===== src/rtl/uncache_arbiter_pkg.sv =====
// uncache_arbiter_pkg: shared LSU types (Size, arbiter state) and byte-strobe helper
package uncache_arbiter_pkg;
  typedef enum logic [1:0] {
    s_nil  = 2'd0,
    s_byte = 2'd1,
    s_half = 2'd2,
    s_word = 2'd3
  } size_e;
  typedef enum logic [2:0] {
    IDLE   = 3'd0,
    W_REQ  = 3'd1,
    W_RESP = 3'd2,
    R_REQ  = 3'd3,
    R_RESP = 3'd4,
    R_RET  = 3'd5
  } uarb_state_e;
  function automatic logic [3:0] size_strobe(size_e sz, logic [1:0] a);
    return sz == s_byte ? 4'b0001 << a :
           sz == s_half ? 4'b0011 << {a[1], 1'b0} : 4'b1111;
  endfunction
endpackage


===== src/rtl/uncache_arbiter.sv =====
// uncache_arbiter: shares the uncached memory port between uncached stores and loads
module uncache_arbiter
  import uncache_arbiter_pkg::*;
#(
  parameter int STARVE_LIMIT = 4,
  parameter int CNT_W = 4
) (
  input  logic        clk,
  input  logic        rst,
  input  logic        w,
  input  logic [31:0] waddr,
  input  logic [1:0]  size,
  input  logic [31:0] data,
  output logic        ready,
  input  logic        rvalid,
  input  logic [31:0] raddr,
  input  logic [1:0]  rsize,
  input  logic        rready,
  output logic        uready,
  output logic        uvalid,
  output logic [31:0] udata,
  output logic        m_uvalid,
  output logic        m_uwen,
  output logic [31:0] m_uaddr,
  output logic [3:0]  m_ustrobe,
  output logic [31:0] m_uwdata,
  input  logic        mready,
  input  logic        mvalid,
  input  logic [31:0] mdata
);
  uarb_state_e state;
  logic [CNT_W-1:0] cnt;
  logic starve;
  assign starve = cnt >= CNT_W'(STARVE_LIMIT);
  // The m_* registers double as the latched request while it is outstanding.
  always_ff @(posedge clk) begin
    if (rst) begin
      state     <= IDLE;
      cnt       <= '0;
      ready     <= 1'b0;
      uready    <= 1'b0;
      uvalid    <= 1'b0;
      udata     <= '0;
      m_uvalid  <= 1'b0;
      m_uwen    <= 1'b0;
      m_uaddr   <= '0;
      m_ustrobe <= '0;
      m_uwdata  <= '0;
    end else begin
      ready  <= 1'b0;
      uready <= 1'b0;
      case (state)
        IDLE:
          if (w && !(rvalid && starve)) begin
            state     <= W_REQ;
            ready     <= 1'b1;
            m_uvalid  <= 1'b1;
            m_uwen    <= 1'b1;
            m_uaddr   <= waddr;
            m_ustrobe <= size_strobe(size_e'(size), waddr[1:0]);
            m_uwdata  <= data;
            if (rvalid) cnt <= cnt + 1'b1;
          end else if (rvalid) begin
            state     <= R_REQ;
            uready    <= 1'b1;
            m_uvalid  <= 1'b1;
            m_uwen    <= 1'b0;
            m_uaddr   <= raddr;
            m_ustrobe <= size_strobe(size_e'(rsize), raddr[1:0]);
            m_uwdata  <= '0;
            cnt       <= '0;
          end
        W_REQ, R_REQ:
          if (mready) begin
            m_uvalid <= 1'b0;
            state    <= state == W_REQ ? W_RESP : R_RESP;
          end
        W_RESP: if (mvalid) state <= IDLE;
        R_RESP:
          if (mvalid) begin
            udata  <= mdata;
            uvalid <= 1'b1;
            state  <= R_RET;
          end
        R_RET:
          if (rready) begin
            uvalid <= 1'b0;
            state  <= IDLE;
          end
        default: state <= IDLE;
      endcase
    end
  end
endmodule


===== config.mk =====
export PLATFORM = asap7
export DESIGN_NAME = uncache_arbiter
export DESIGN_NICKNAME = d
export VERILOG_FILES = /design/src/rtl/uncache_arbiter_pkg.sv /design/src/rtl/uncache_arbiter.sv
export SDC_FILE = /design/constraint.sdc
export NUM_CORES = 1
export LEC_CHECK = 0
export ABC_AREA = 0
export ABC_CLOCK_PERIOD_IN_PS = 220
export CORE_UTILIZATION = 60
export CORNER = BC
export DETAILED_ROUTE_END_ITERATION = 6
export DONT_BUFFER_PORTS = 1
export GPL_ROUTABILITY_DRIVEN = 0
export PLACE_DENSITY = 0.78
export RECOVER_POWER = 25
export SLEW_MARGIN = 20
export SYNTH_ARGS = -nofsm -noshare
export SYNTH_HDL_FRONTEND = slang
export SYNTH_SLANG_ARGS = --single-unit

===== constraint.sdc =====
# times in ps, capacitances in fF
create_clock -name clk -period 220 [get_ports clk]
set_input_delay 11 -clock clk [delete_from_list [all_inputs] [get_ports clk]]
set_output_delay 11 -clock clk [all_outputs]
set_load 10 [all_outputs]

# Word-level counts from Yosys, hierarchy flattened

Cells that the tools add are included.

Memories kept: 0
Bits of input ports: 139
Output and inout port bits: 105
Logic and storage cells: 80
Bits in latches: 0
Register bits after elaboration: 112
Bits in read-only memories: 0
Bits in writable memories: 0

Multiply operators: 0
Reduce and logical (&&, ||, !) cells: 16
Shift-type cells: 4
Add/sub/neg operators: 1
Magnitude comparators: 1
Equal/unequal tests: 14
Div/mod/pow operators: 0
Mux-type cells: 32
Bitwise gates (word level): 1

Operators with widths:

| cell                                                                                | number |
|---|---|
| 32-bit two-way mux                                                                  | 4 |
| 4-bit two-way mux                                                                   | 9 |
| 3-bit two-way mux                                                                   | 7 |
| 3-bit case mux with 5 select lines                                                  | 1 |
| 1-bit two-way mux                                                                   | 9 |
| 2-bit != test, second input constant                                                | 4 |
| 1-bit by 2-bit << shifter with 4-bit output, first input constant                   | 2 |
| 2-bit by 2-bit << shifter with 4-bit output, first input constant                   | 2 |
| 3-bit by 2-bit == test with 1-bit output, second input constant                     | 2 |
| 3-bit == test, second input constant                                                | 2 |
| 2-bit AND reduction                                                                 | 3 |
| 3-bit AND reduction                                                                 | 2 |
| 2-bit nonzero test                                                                  | 3 |
| 5-bit AND reduction                                                                 | 1 |
| 4-bit by 1-bit adder with 4-bit output, second input constant                       | 1 |
| 2-bit by 1-bit == test with 1-bit output, second input constant                     | 2 |
| 2-bit == test, second input constant                                                | 2 |
| 4-bit by 3-bit greater-or-equal comparator with 1-bit output, second input constant | 1 |
| 1-bit case mux with 2 select lines                                                  | 2 |
| 2-bit OR reduction                                                                  | 2 |
| 3-bit by 1-bit == test with 1-bit output, second input constant                     | 1 |
| 3-bit logical NOT                                                                   | 1 |
| 3-bit != test, second input constant                                                | 1 |
| 3-bit OR reduction                                                                  | 1 |
| 3 further kinds                                                                     | 4 |

# Depth between registers and ports, before layout

Gate-level depths: netlist of the first run.

Depth in word-level cells: 6
Mapped depth: 7
Depth with buffers taken out: 5

# Worst setup path before layout of the first run

OpenSTA, ideal clock, no wires.

Path kind: reg2reg
Start point: register state[1]
End point: register udata[0]
Required time: 204.8 ps
Clock period less this slack: 174.4 ps
Path buffers: 3
Arrival: 159.2 ps
Setup slack: 45.6 ps
Stages on the path, launching flop included: 8
Setup time: 15.2 ps
Cells stage by stage: DFFHQNx1 BUFx6f INVx2 OR4x1 BUFx3 BUFx4f NAND2x1 OA211x2

Word-level cells in the longest chain between the ends: 2

Ends and longest elaborated chain:

| element                              | RTL line              | RTL |
|---|---|---|
| from (decl)                          | uncache_arbiter.sv:31 | `uarb_state_e state;` |
| from (signal assigned)               | uncache_arbiter.sv:76 | `state <= state == W_REQ ? W_RESP : R_RESP;` |
| 3-bit == test                        | uncache_arbiter.sv:52 | `case (state)` |
| 2-bit AND reduction (no source line) | n/a                   |  |
| to (signal assigned)                 | uncache_arbiter.sv:81 | `udata <= mdata;` |
| to (decl)                            | uncache_arbiter.sv:21 | `output logic [31:0] udata,` |

Every way passes these cells.
A chain may end at the register's enable or synchronous reset.

# Worst setup path in the final report of the first run

Start point: register state[0]
End point: register udata[1]

Same word-level chain as after synthesis.

==> metrics.md, run 1 <==
| Metric | Value |
|---|---|
| Run status | `finished with violations` |
| Violated checks | `hold timing` |
| Reg-to-Reg Start | `state[0]` |
| Area share of the largest cell type after synthesis | `44.9%` |
| Detail Route Antenna Nets | `0` |
| Die Span Y | `13.0 um` |
| Length in cells of the worst reg-to-reg path | `6` |
| Detailed-route vias per instance | `7.09` |
| Max FO, Critical Path | `43` |
| PnR Total Power | `3.17 mW` |
| Gate count after technology mapping | `578` |
| Overall routed net length | `2100 um` |
| Final Instance Area | `95.4 um^2` |
| Worst-case clock buffer depth | `2` |
| Worst max-slew margin expressed relative to the limit | `66.5%` |
| Startpoint of the most critical hold path | `mdata[19]` |
| Total iterations of the first detailed-routing run | `4` |
| Seq/Total Area, Yosys | `44.9%` |
| Count of final setup violators | `0` |
| Max-cap check violation count | `0` |
| Cell area power density | `33200 nW/um^2` |
| CTS root buffer | `BUFx4` |
| Crit start category | `flop` |
| Most used routing layer in global routing | `M3` |
| Clock latency at the later pin of the worst-skew pair | `51 ps` |
| Total count of hold-check failures in the final report | `26` |
| Grt M3 use | `22.4%` |
| Die W | `13.0 um` |
| Worst EP arrival | `262 ps` |
| Leading cell types by total area after synthesis | `DFFHQNx1, OA211x2, AND2x2` |
| Routed wirelength normalized by instance count | `2.26 um` |
| Source of the critical timing path | `state[0]` |
| Number of standard-cell rows in the floorplan | `40` |
| Worst hold margin | `-8.44 ps` |
| Static leakage | `60.8 nW` |
| Data required time at the worst endpoint | `263 ps` |
| Fraction of registers with async set or reset after synthesis | `0%` |
| Boundary pin count | `244` |
| Netlist cell types | `28` |
| Final core area utilization | `80.6%` |
| R2R Setup Slk | `1 ps` |
| Actual transition at the worst max-transition pin | `107 ps` |
| Antenna cell count | `0` |
| Iteration-0 DRC count of the detailed router | `158` |
| Global route total overflow | `0` |
| Hold EP | `udata[19]` |
| Remaining DRCs | `0` |
| Tmin final | `219 ps` |
| Total via count after detailed routing | `6583` |
| Overall fraction of global-route tracks in use | `11.6%` |
| Number of clock buffers inserted by TritonCTS | `9` |
| Global routing M4 resource utilization | `6.29%` |
| Port buffer count | `0` |
| Initial Util | `61.5%` |
| Final period utilization | `99.4%` |
| Warnings, synthesis | `1` |
| Clock slew at reported path FFs | `24 ps` |
| DP Wirelength | `1110 um` |
| Syn Std Cell Area | `72.8 um^2` |
| Post-synthesis cell type with the largest combined area | `DFFHQNx1` |
| Maximum achievable frequency | `4.57 GHz` |
| Setup repair after global routing missed its margin | `no` |
| Crit end category | `flop` |
| Placed instance area | `72.3 um^2` |
| M2 track demand over resource | `22.4%` |
| Global-route wire length before repair | `2510 um` |
| Area growth syn-to-layout | `31.0%` |
| Avg Inst Size Synth | `0.126 um^2` |
| Peak supply drop | `21.4 mV` |
| Vias in the first global route | `5379` |
| Synthesized net count | `717` |
| Count of clock tree sinks | `112` |
| Worst r2r dst | `udata[1]` |
| Share of post-route cells with drive strength above 1 | `55.0%` |
| Min-Delay Path Depth | `3` |
| Floorplan Core Area | `118 um^2` |
| Type of the setup path with the least slack | `reg -> reg` |
| Final net count | `982` |
| Pin count of the biggest net entering global routing | `69` |
| Number of H-tree branching levels | `3` |
| Clock tree from TritonCTS | `done` |
| Setup Total Neg Slack | `0 ps` |
| Most used flip-flop cell after synthesis | `DFFHQNx1` |
| Number of slew-limit violations in the final report | `0` |
| Worst Skew | `3.30 ps` |
| Area enclosed by the die boundary | `169 um^2` |
| Flop and latch count out of synthesis | `112` |
| Worst min-delay path class | `in -> reg` |
cells in the final DEF (no fill, tap or decap), types with 6 or more instances in the layout:
master	netlist	routed
BUFx2	26	287
BUFx6f	9	6
OA211x2	67	67
BUFx4	0	9
AO32x1	33	33
NAND2x1	40	40
NOR2x1	6	6
AND2x2	69	69
BUFx3	3	7
AND3x1	9	9
OR3x1	42	42
DFFHQNx1	112	112
INVx1	119	118
OA21x2	9	9
per-stage QoR:
stage / cells / setup slack (ps) / hold WS, ps
6_report: 928 / 1.23 / -8.44
5_1_grt: 928 / 6.68 / -12.3
4_1_cts: 770 / 10.9 / -34.4
3_5_place_dp: 625 / 26.7 / 7.58
3_3_place_gp: 625 / 29.8 / 7.41
2_1_floorplan: 578 / 45.6 / 13.6
timing repair:
| action | CTS | global route |
|---|---|---|
| hold buffers | 129 | 156 |
| gates resized for setup | 0 | 0 |
| setup endpoints to repair | 0 | 1 |
| setup buffers | 0 | 2 |
| hold endpoints to repair | 111 | 102 |
cell usage after synthesis (4+ instances only):
library cell,instances
INVx1,119
DFFHQNx1,112
AND2x2,69
OA211x2,67
OR3x1,42
NAND2x1,40
AO32x1,33
BUFx2,26
AND3x1,9
BUFx6f,9
OA21x2,9
BUFx4f,6
NOR2x1,6
AO21x1,5
AOI221x1,4
final cells by class:
cell class / count / area (um^2)
sequential: 112 / 32.7
multi-input combinational: 302 / 30.7
fill: 469 / 23.0
timing repair buffer: 298 / 22.3
inverter: 120 / 5.28
tap: 80 / 2.33
clock buffer: 12 / 1.50
clock inverter: 4 / 0.627
per-layer routing:
metal  share of wire [%]  wire length (um)
M2                    27               570
M6                  0.14                 3
M4                    14               295
M5                    10               211
M7                  0.52                11
M3                    48              1010
worst max path at each step:
stage | endpoint | slack [ps] | cells past startpoint
3_3_place_gp | udata[6] | 30 | 5
6_report | udata[1] | 1 | 6
2_1_floorplan | udata[0] | 46 | 7
5_1_grt | udata[0] | 7 | 6
4_1_cts | m_ustrobe[1] | 11 | 9
3_5_place_dp | udata[7] | 27 | 5
critical path, cell delays in order (launching register included):
cell and delay (ps):
DFFHQNx1 61, INVx1 21, OR4x2 37, BUFx6f 23, NAND2x1 17, OA211x2 22, BUFx2 13
kinds of logic after synthesis:
| group | synth area share [%] |
|---|---|
| buf+inv | 13.0 |
| simple gates | 21.2 |
| compound gates | 21.0 |
| flops | 44.9 |
flip-flops by register name, indices dropped and copies added (netlist names):
signal     flops
m_uaddr       32
m_uwdata      32
udata         32
cnt            4
m_ustrobe      4
state          3
m_uvalid       1
m_uwen         1
ready          1
uready         1
uvalid         1
power breakdown:
part           leakage, nW  switching (mW)  total (mW)  internal, mW
Clock                 1.56           0.273       0.460         0.187
Combinational         41.0            1.04        1.54         0.507
Sequential            18.2          0.0844        1.17          1.08
Total                 60.8            1.39        3.17          1.78
No activity file was read; power rests on OpenSTA's default activity.
==> run 2, diff against run 1 <==
- ABC_CLOCK_PERIOD_IN_PS: 220 -> 251
- clock period: 220 -> 251 ps (I/O delays scaled with it)
==> metrics.md, run 2 (synthesized netlist as in run 1, its figures left out) <==
| Metric | Value |
|---|---|
| Run status | `finished with violations` |
| Violated checks | `hold timing` |
| Peak supply drop | `18.5 mV` |
| Static leakage | `60.1 nW` |
| Antenna cell count | `0` |
| Final net count | `972` |
| Worst path slowest cell | `DFFHQNx1` |
| CTS root buffer | `BUFx4` |
| Routed wirelength normalized by instance count | `2.21 um` |
| Worst Skew | `3.52 ps` |
| Pin count of the biggest net entering global routing | `104` |
| Port buffer count | `0` |
| Global-route wire length before repair | `2490 um` |
| Reg-to-Reg Start | `state[1]` |
| Clock tree from TritonCTS | `done` |
| Share of post-route cells with drive strength above 1 | `54.4%` |
| Worst r2r dst | `m_ustrobe[1]` |
| Min-Delay Path Depth | `3` |
| Data required time at the worst endpoint | `294 ps` |
| DP Wirelength | `1080 um` |
| Clock latency at the later pin of the worst-skew pair | `50 ps` |
| Max FO, Critical Path | `34` |
| Max incr delay on CP | `60 ps` |
| Area enclosed by the die boundary | `169 um^2` |
| Max-cap check violation count | `0` |
| Number of slew-limit violations in the final report | `0` |
| Cell area power density | `29500 nW/um^2` |
| Count of final setup violators | `0` |
| Area growth syn-to-layout | `29.7%` |
| Sequence of cells on the critical path | `AND3x4 > OA21x2 > OA211x2 > AOI221x1 > BUFx2` |
| Most frequent cells in the layout | `BUFx2, INVx1, DFFHQNx1, AND2x2, OA211x2` |
| Hold EP | `udata[7]` |
| Number of standard-cell rows in the floorplan | `40` |
| Floorplan Core Area | `118 um^2` |
| Leading cell type in the layout, fill and taps excluded | `BUFx2` |
| Total via count after detailed routing | `6450` |
| Setup Total Neg Slack | `0 ps` |
| Number of buffers inserted to repair setup after CTS | `0` |
| Crit start category | `flop` |
| Startpoint of the most critical hold path | `mdata[7]` |
| Remaining DRCs | `0` |
| Worst hold margin | `-7.08 ps` |
| Non-filler instance count after layout | `918` |
| Number of H-tree branching levels | `3` |
| Total iterations of the first detailed-routing run | `4` |
| Clock slew at reported path FFs | `24 ps` |
| Tmin final | `230 ps` |
| Count of clock tree sinks | `112` |
| Total count of hold-check failures in the final report | `14` |
| Die W | `13.0 um` |
| Worst max-slew margin expressed relative to the limit | `38.6%` |
| Final period utilization | `91.7%` |
| Detail Route Antenna Nets | `0` |
| Global route total overflow | `0` |
| Worst-case clock buffer depth | `2` |
| Cell total after placement | `620` |
| Overall routed net length | `2030 um` |
| Initial Util | `61.5%` |
| Die Span Y | `13.0 um` |
| Vias in the first global route | `5451` |
| Worst EP arrival | `273 ps` |
| Length in cells of the worst reg-to-reg path | `5` |
| Maximum achievable frequency | `4.34 GHz` |
| Detailed-route vias per instance | `7.03` |
| Setup repair after global routing missed its margin | `no` |
| Number of clock buffers inserted by TritonCTS | `9` |
| Largest registers in the final layout | `m_uaddr x32, m_uwdata x32, udata x32` |
| Actual transition at the worst max-transition pin | `197 ps` |
| Boundary pin count | `244` |
| R2R Setup Slk | `21 ps` |
| Iteration-0 DRC count of the detailed router | `131` |
| Crit end category | `flop` |
| Type of the setup path with the least slack | `reg -> reg` |
| Worst min-delay path class | `in -> reg` |
| Overall fraction of global-route tracks in use | `11.5%` |
## run 2: worst max-delay path, delay by kind of cell (launching register included)
| family | cells | cell delay [ps] |
|---|---|---|
| AOI/OAI and AO/OA | 3 | 101 |
| DFF | 1 | 60 |
| and+or+nand+nor | 1 | 35 |
| buffers and inverters | 1 | 16 |
## run 2: timing repair
| action | CTS | global route |
|---|---|---|
| gates resized for setup | 0 | 0 |
| hold endpoints to repair | 110 | 103 |
| hold buffers | 128 | 154 |
## run 2: layout make-up
class                      instances  area [um^2]
fill                             463         24.0
inverter                         120         5.28
tap                               80         2.33
sequential                       112         32.7
timing repair buffer             288         21.2
clock inverter                     4        0.598
multi-input combinational        302         30.7
clock buffer                      12         1.66
## run 2: how the worst max path moves through the flow
stage / slack, ps / from / endpoint / depth (start not counted)
after floorplan: 77 / state[1] / udata[0] / 7
after global routing: 14 / state[1] / m_ustrobe[1] / 5
after detailed placement: 45 / state[1] / m_ustrobe[1] / 4
after global placement: 48 / state[1] / m_ustrobe[1] / 4
final: 21 / state[1] / m_ustrobe[1] / 5
after CTS: 28 / state[1] / m_ustrobe[1] / 5
## run 2: power by group
| part | internal [mW] | switching [mW] |
|---|---|---|
| clock | 0.184 | 0.240 |
| sequential | 0.948 | 0.0741 |
| combinational | 0.434 | 0.905 |
| total | 1.57 | 1.22 |
## run 2: metal layers
layer  part of all wire (%)  global-route usage (%)  wire length (um)
M2                       28                    22.2               564
M3                       50                    22.7              1010
M4                       14                    5.24               275
M5                      8.9                    6.38               180
M6                        0                       0                 0
M7                        0                       0                 0
## run 2: metrics by stage
| step | setup slack, ps | util (%) | power, mW | cell area, um^2 |
|---|---|---|---|---|
| 3_5_place_dp | 45.4 | 60.5 | 2.18 | 71.6 |
| 2_1_floorplan | 76.6 | - | 2.19 | 72.8 |
| 4_1_cts | 28.4 | 70.3 | 2.66 | 83.2 |
| 5_1_grt | 14.3 | 79.8 | 2.85 | 94.4 |
| 3_3_place_gp | 47.8 | 60.5 | 2.17 | 71.6 |
| 6_report | 20.8 | 79.8 | 2.78 | 94.4 |
==> run 3, diff against run 2 <==
- MAX_ROUTING_LAYER: unset -> M5
==> metrics.md, run 3 (synthesized netlist as in run 1, its figures left out) <==
| Metric | Value |
|---|---|
| Worst max-slew margin expressed relative to the limit | `45.5%` |
| Run status | `finished with violations` |
| Clock latency at the later pin of the worst-skew pair | `50 ps` |
| Detail Route Antenna Nets | `0` |
| Detailed-route vias per instance | `6.96` |
| Leading cell type in the layout, fill and taps excluded | `BUFx2` |
| Worst hold margin | `-6.14 ps` |
| R2R Setup Slk | `18 ps` |
| Final period utilization | `92.7%` |
| Area growth syn-to-layout | `31.4%` |
| Max FO, Critical Path | `18` |
| Pin count of the biggest net entering global routing | `104` |
| Global-route wire length before repair | `2500 um` |
| Routed wirelength normalized by instance count | `2.23 um` |
| Remaining DRCs | `0` |
| Worst EP arrival | `275 ps` |
| Max-cap check violation count | `0` |
| Die Span Y | `13.0 um` |
| PnR Total Power | `2.87 mW` |
| Hold EP | `udata[0]` |
| Vias in the first global route | `5402` |
| Share of post-route cells with drive strength above 1 | `54.7%` |
| Violated checks | `hold timing` |
| Final core area utilization | `80.8%` |
| Peak supply drop | `16.6 mV` |
| Worst path buffer plus inverter count | `3` |
| Area enclosed by the die boundary | `169 um^2` |
| Static leakage | `61.7 nW` |
| Overall routed net length | `2060 um` |
| Tmin final | `233 ps` |
| Port buffer count | `0` |
| Final Instance Area | `95.6 um^2` |
| Final net count | `978` |
| Number of H-tree branching levels | `3` |
| Number of slew-limit violations in the final report | `0` |
| Setup Total Neg Slack | `0 ps` |
| Count of clock tree sinks | `112` |
| Sequence of cells on the critical path | `INVx2 > OR4x2 > BUFx6f > NAND2x1 > OA211x2 > BUFx2` |
| Total count of hold-check failures in the final report | `13` |
| Worst Skew | `3.43 ps` |
| Boundary pin count | `244` |
| Non-filler instance count after layout | `924` |
| Antenna cell count | `0` |
| Setup repair after global routing missed its margin | `no` |
| Cell area power density | `30000 nW/um^2` |
| Overall fraction of global-route tracks in use | `14.8%` |
| Initial Util | `61.5%` |
| Iteration-0 DRC count of the detailed router | `247` |
| CTS root buffer | `BUFx4` |
| Worst path slowest cell | `DFFHQNx1` |
| Startpoint of the most critical hold path | `mdata[0]` |
| Cell total after placement | `623` |
| Global route total overflow | `0` |
| Number of clock buffers inserted by TritonCTS | `9` |
| Number of buffers inserted to repair setup after CTS | `0` |
| Data required time at the worst endpoint | `294 ps` |
| Final worst-path setup slack | `18.4 ps` |
| Number of standard-cell rows in the floorplan | `40` |
| Actual transition at the worst max-transition pin | `174 ps` |
| Quantity of gates resized following cts | `0` |
| Category of cells accounting for the largest share of critical-path delay | `simple AND/OR/NAND/NOR gates` |
| Clock tree from TritonCTS | `done` |
| Floorplan Core Area | `118 um^2` |
| Total via count after detailed routing | `6429` |
| Crit end category | `flop` |
| Type of the setup path with the least slack | `reg -> reg` |
| Worst r2r dst | `udata[5]` |
| Worst-case clock buffer depth | `2` |
| Largest registers in the final layout | `m_uaddr x32, m_uwdata x32, udata x32` |
| Reg-to-Reg Start | `state[1]` |
| Max incr delay on CP | `62 ps` |
| Min-Delay Path Depth | `3` |
| Maximum achievable frequency | `4.30 GHz` |
| DP Wirelength | `1100 um` |
| Die W | `13.0 um` |
| Worst min-delay path class | `in -> reg` |
| Length in cells of the worst reg-to-reg path | `6` |
| Count of final setup violators | `0` |
| Total iterations of the first detailed-routing run | `4` |
| Crit start category | `flop` |
| Placed instance area | `72.1 um^2` |
| Clock slew at reported path FFs | `23 ps` |
| Most frequent cells in the layout | `BUFx2, INVx1, DFFHQNx1, AND2x2, OA211x2` |
| Setup slack at placement | `35.6 ps` |
==> run 3: cell type report <==
class / instances / area (um^2)
timing repair buffer: 294 / 21.9
tap: 80 / 2.33
fill: 435 / 22.8
inverter: 120 / 5.28
clock inverter: 2 / 0.452
multi-input combinational: 302 / 30.7
sequential: 112 / 32.7
clock buffer: 14 / 2.33
==> run 3: metal layers <==
metal  wire length, um  global-route usage [%]
M2                 594                    22.8
M5                 177                    5.83
M6                   0                       -
M3                1020                    22.0
M7                   0                       -
M4                 267                    5.43
==> run 3: worst reg2reg max path, stage by stage (launching register included) <==
cell and delay [ps]:
DFFHQNx1 62, INVx2 20, OR4x2 59, BUFx6f 35, NAND2x1 15, OA211x2 20
BUFx2 14
==> run 3: worst max path at each step <==
| stage | start | end | slack (ps) | cells past startpoint |
|---|---|---|---|---|
| after floorplan | state[1] | udata[0] | 77 | 7 |
| after global placement | state[1] | udata[4] | 41 | 5 |
| after detailed placement | state[1] | udata[8] | 36 | 5 |
| after CTS | state[1] | udata[5] | 25 | 6 |
| after global routing | state[1] | m_ustrobe[3] | 14 | 5 |
| final | state[1] | udata[5] | 18 | 6 |
==> run 3: timing repair <==
action	4_1_cts	5_1_grt
hold endpoints to repair	106	103
hold buffers	130	155
endpoints found under the setup margin	0	0
==> run 3: power breakdown <==
group / leakage (nW) / internal (mW) / switching [mW]
logic: 41.2 / 0.440 / 0.908
clock network: 2.30 / 0.259 / 0.237
registers: 18.2 / 0.948 / 0.0749
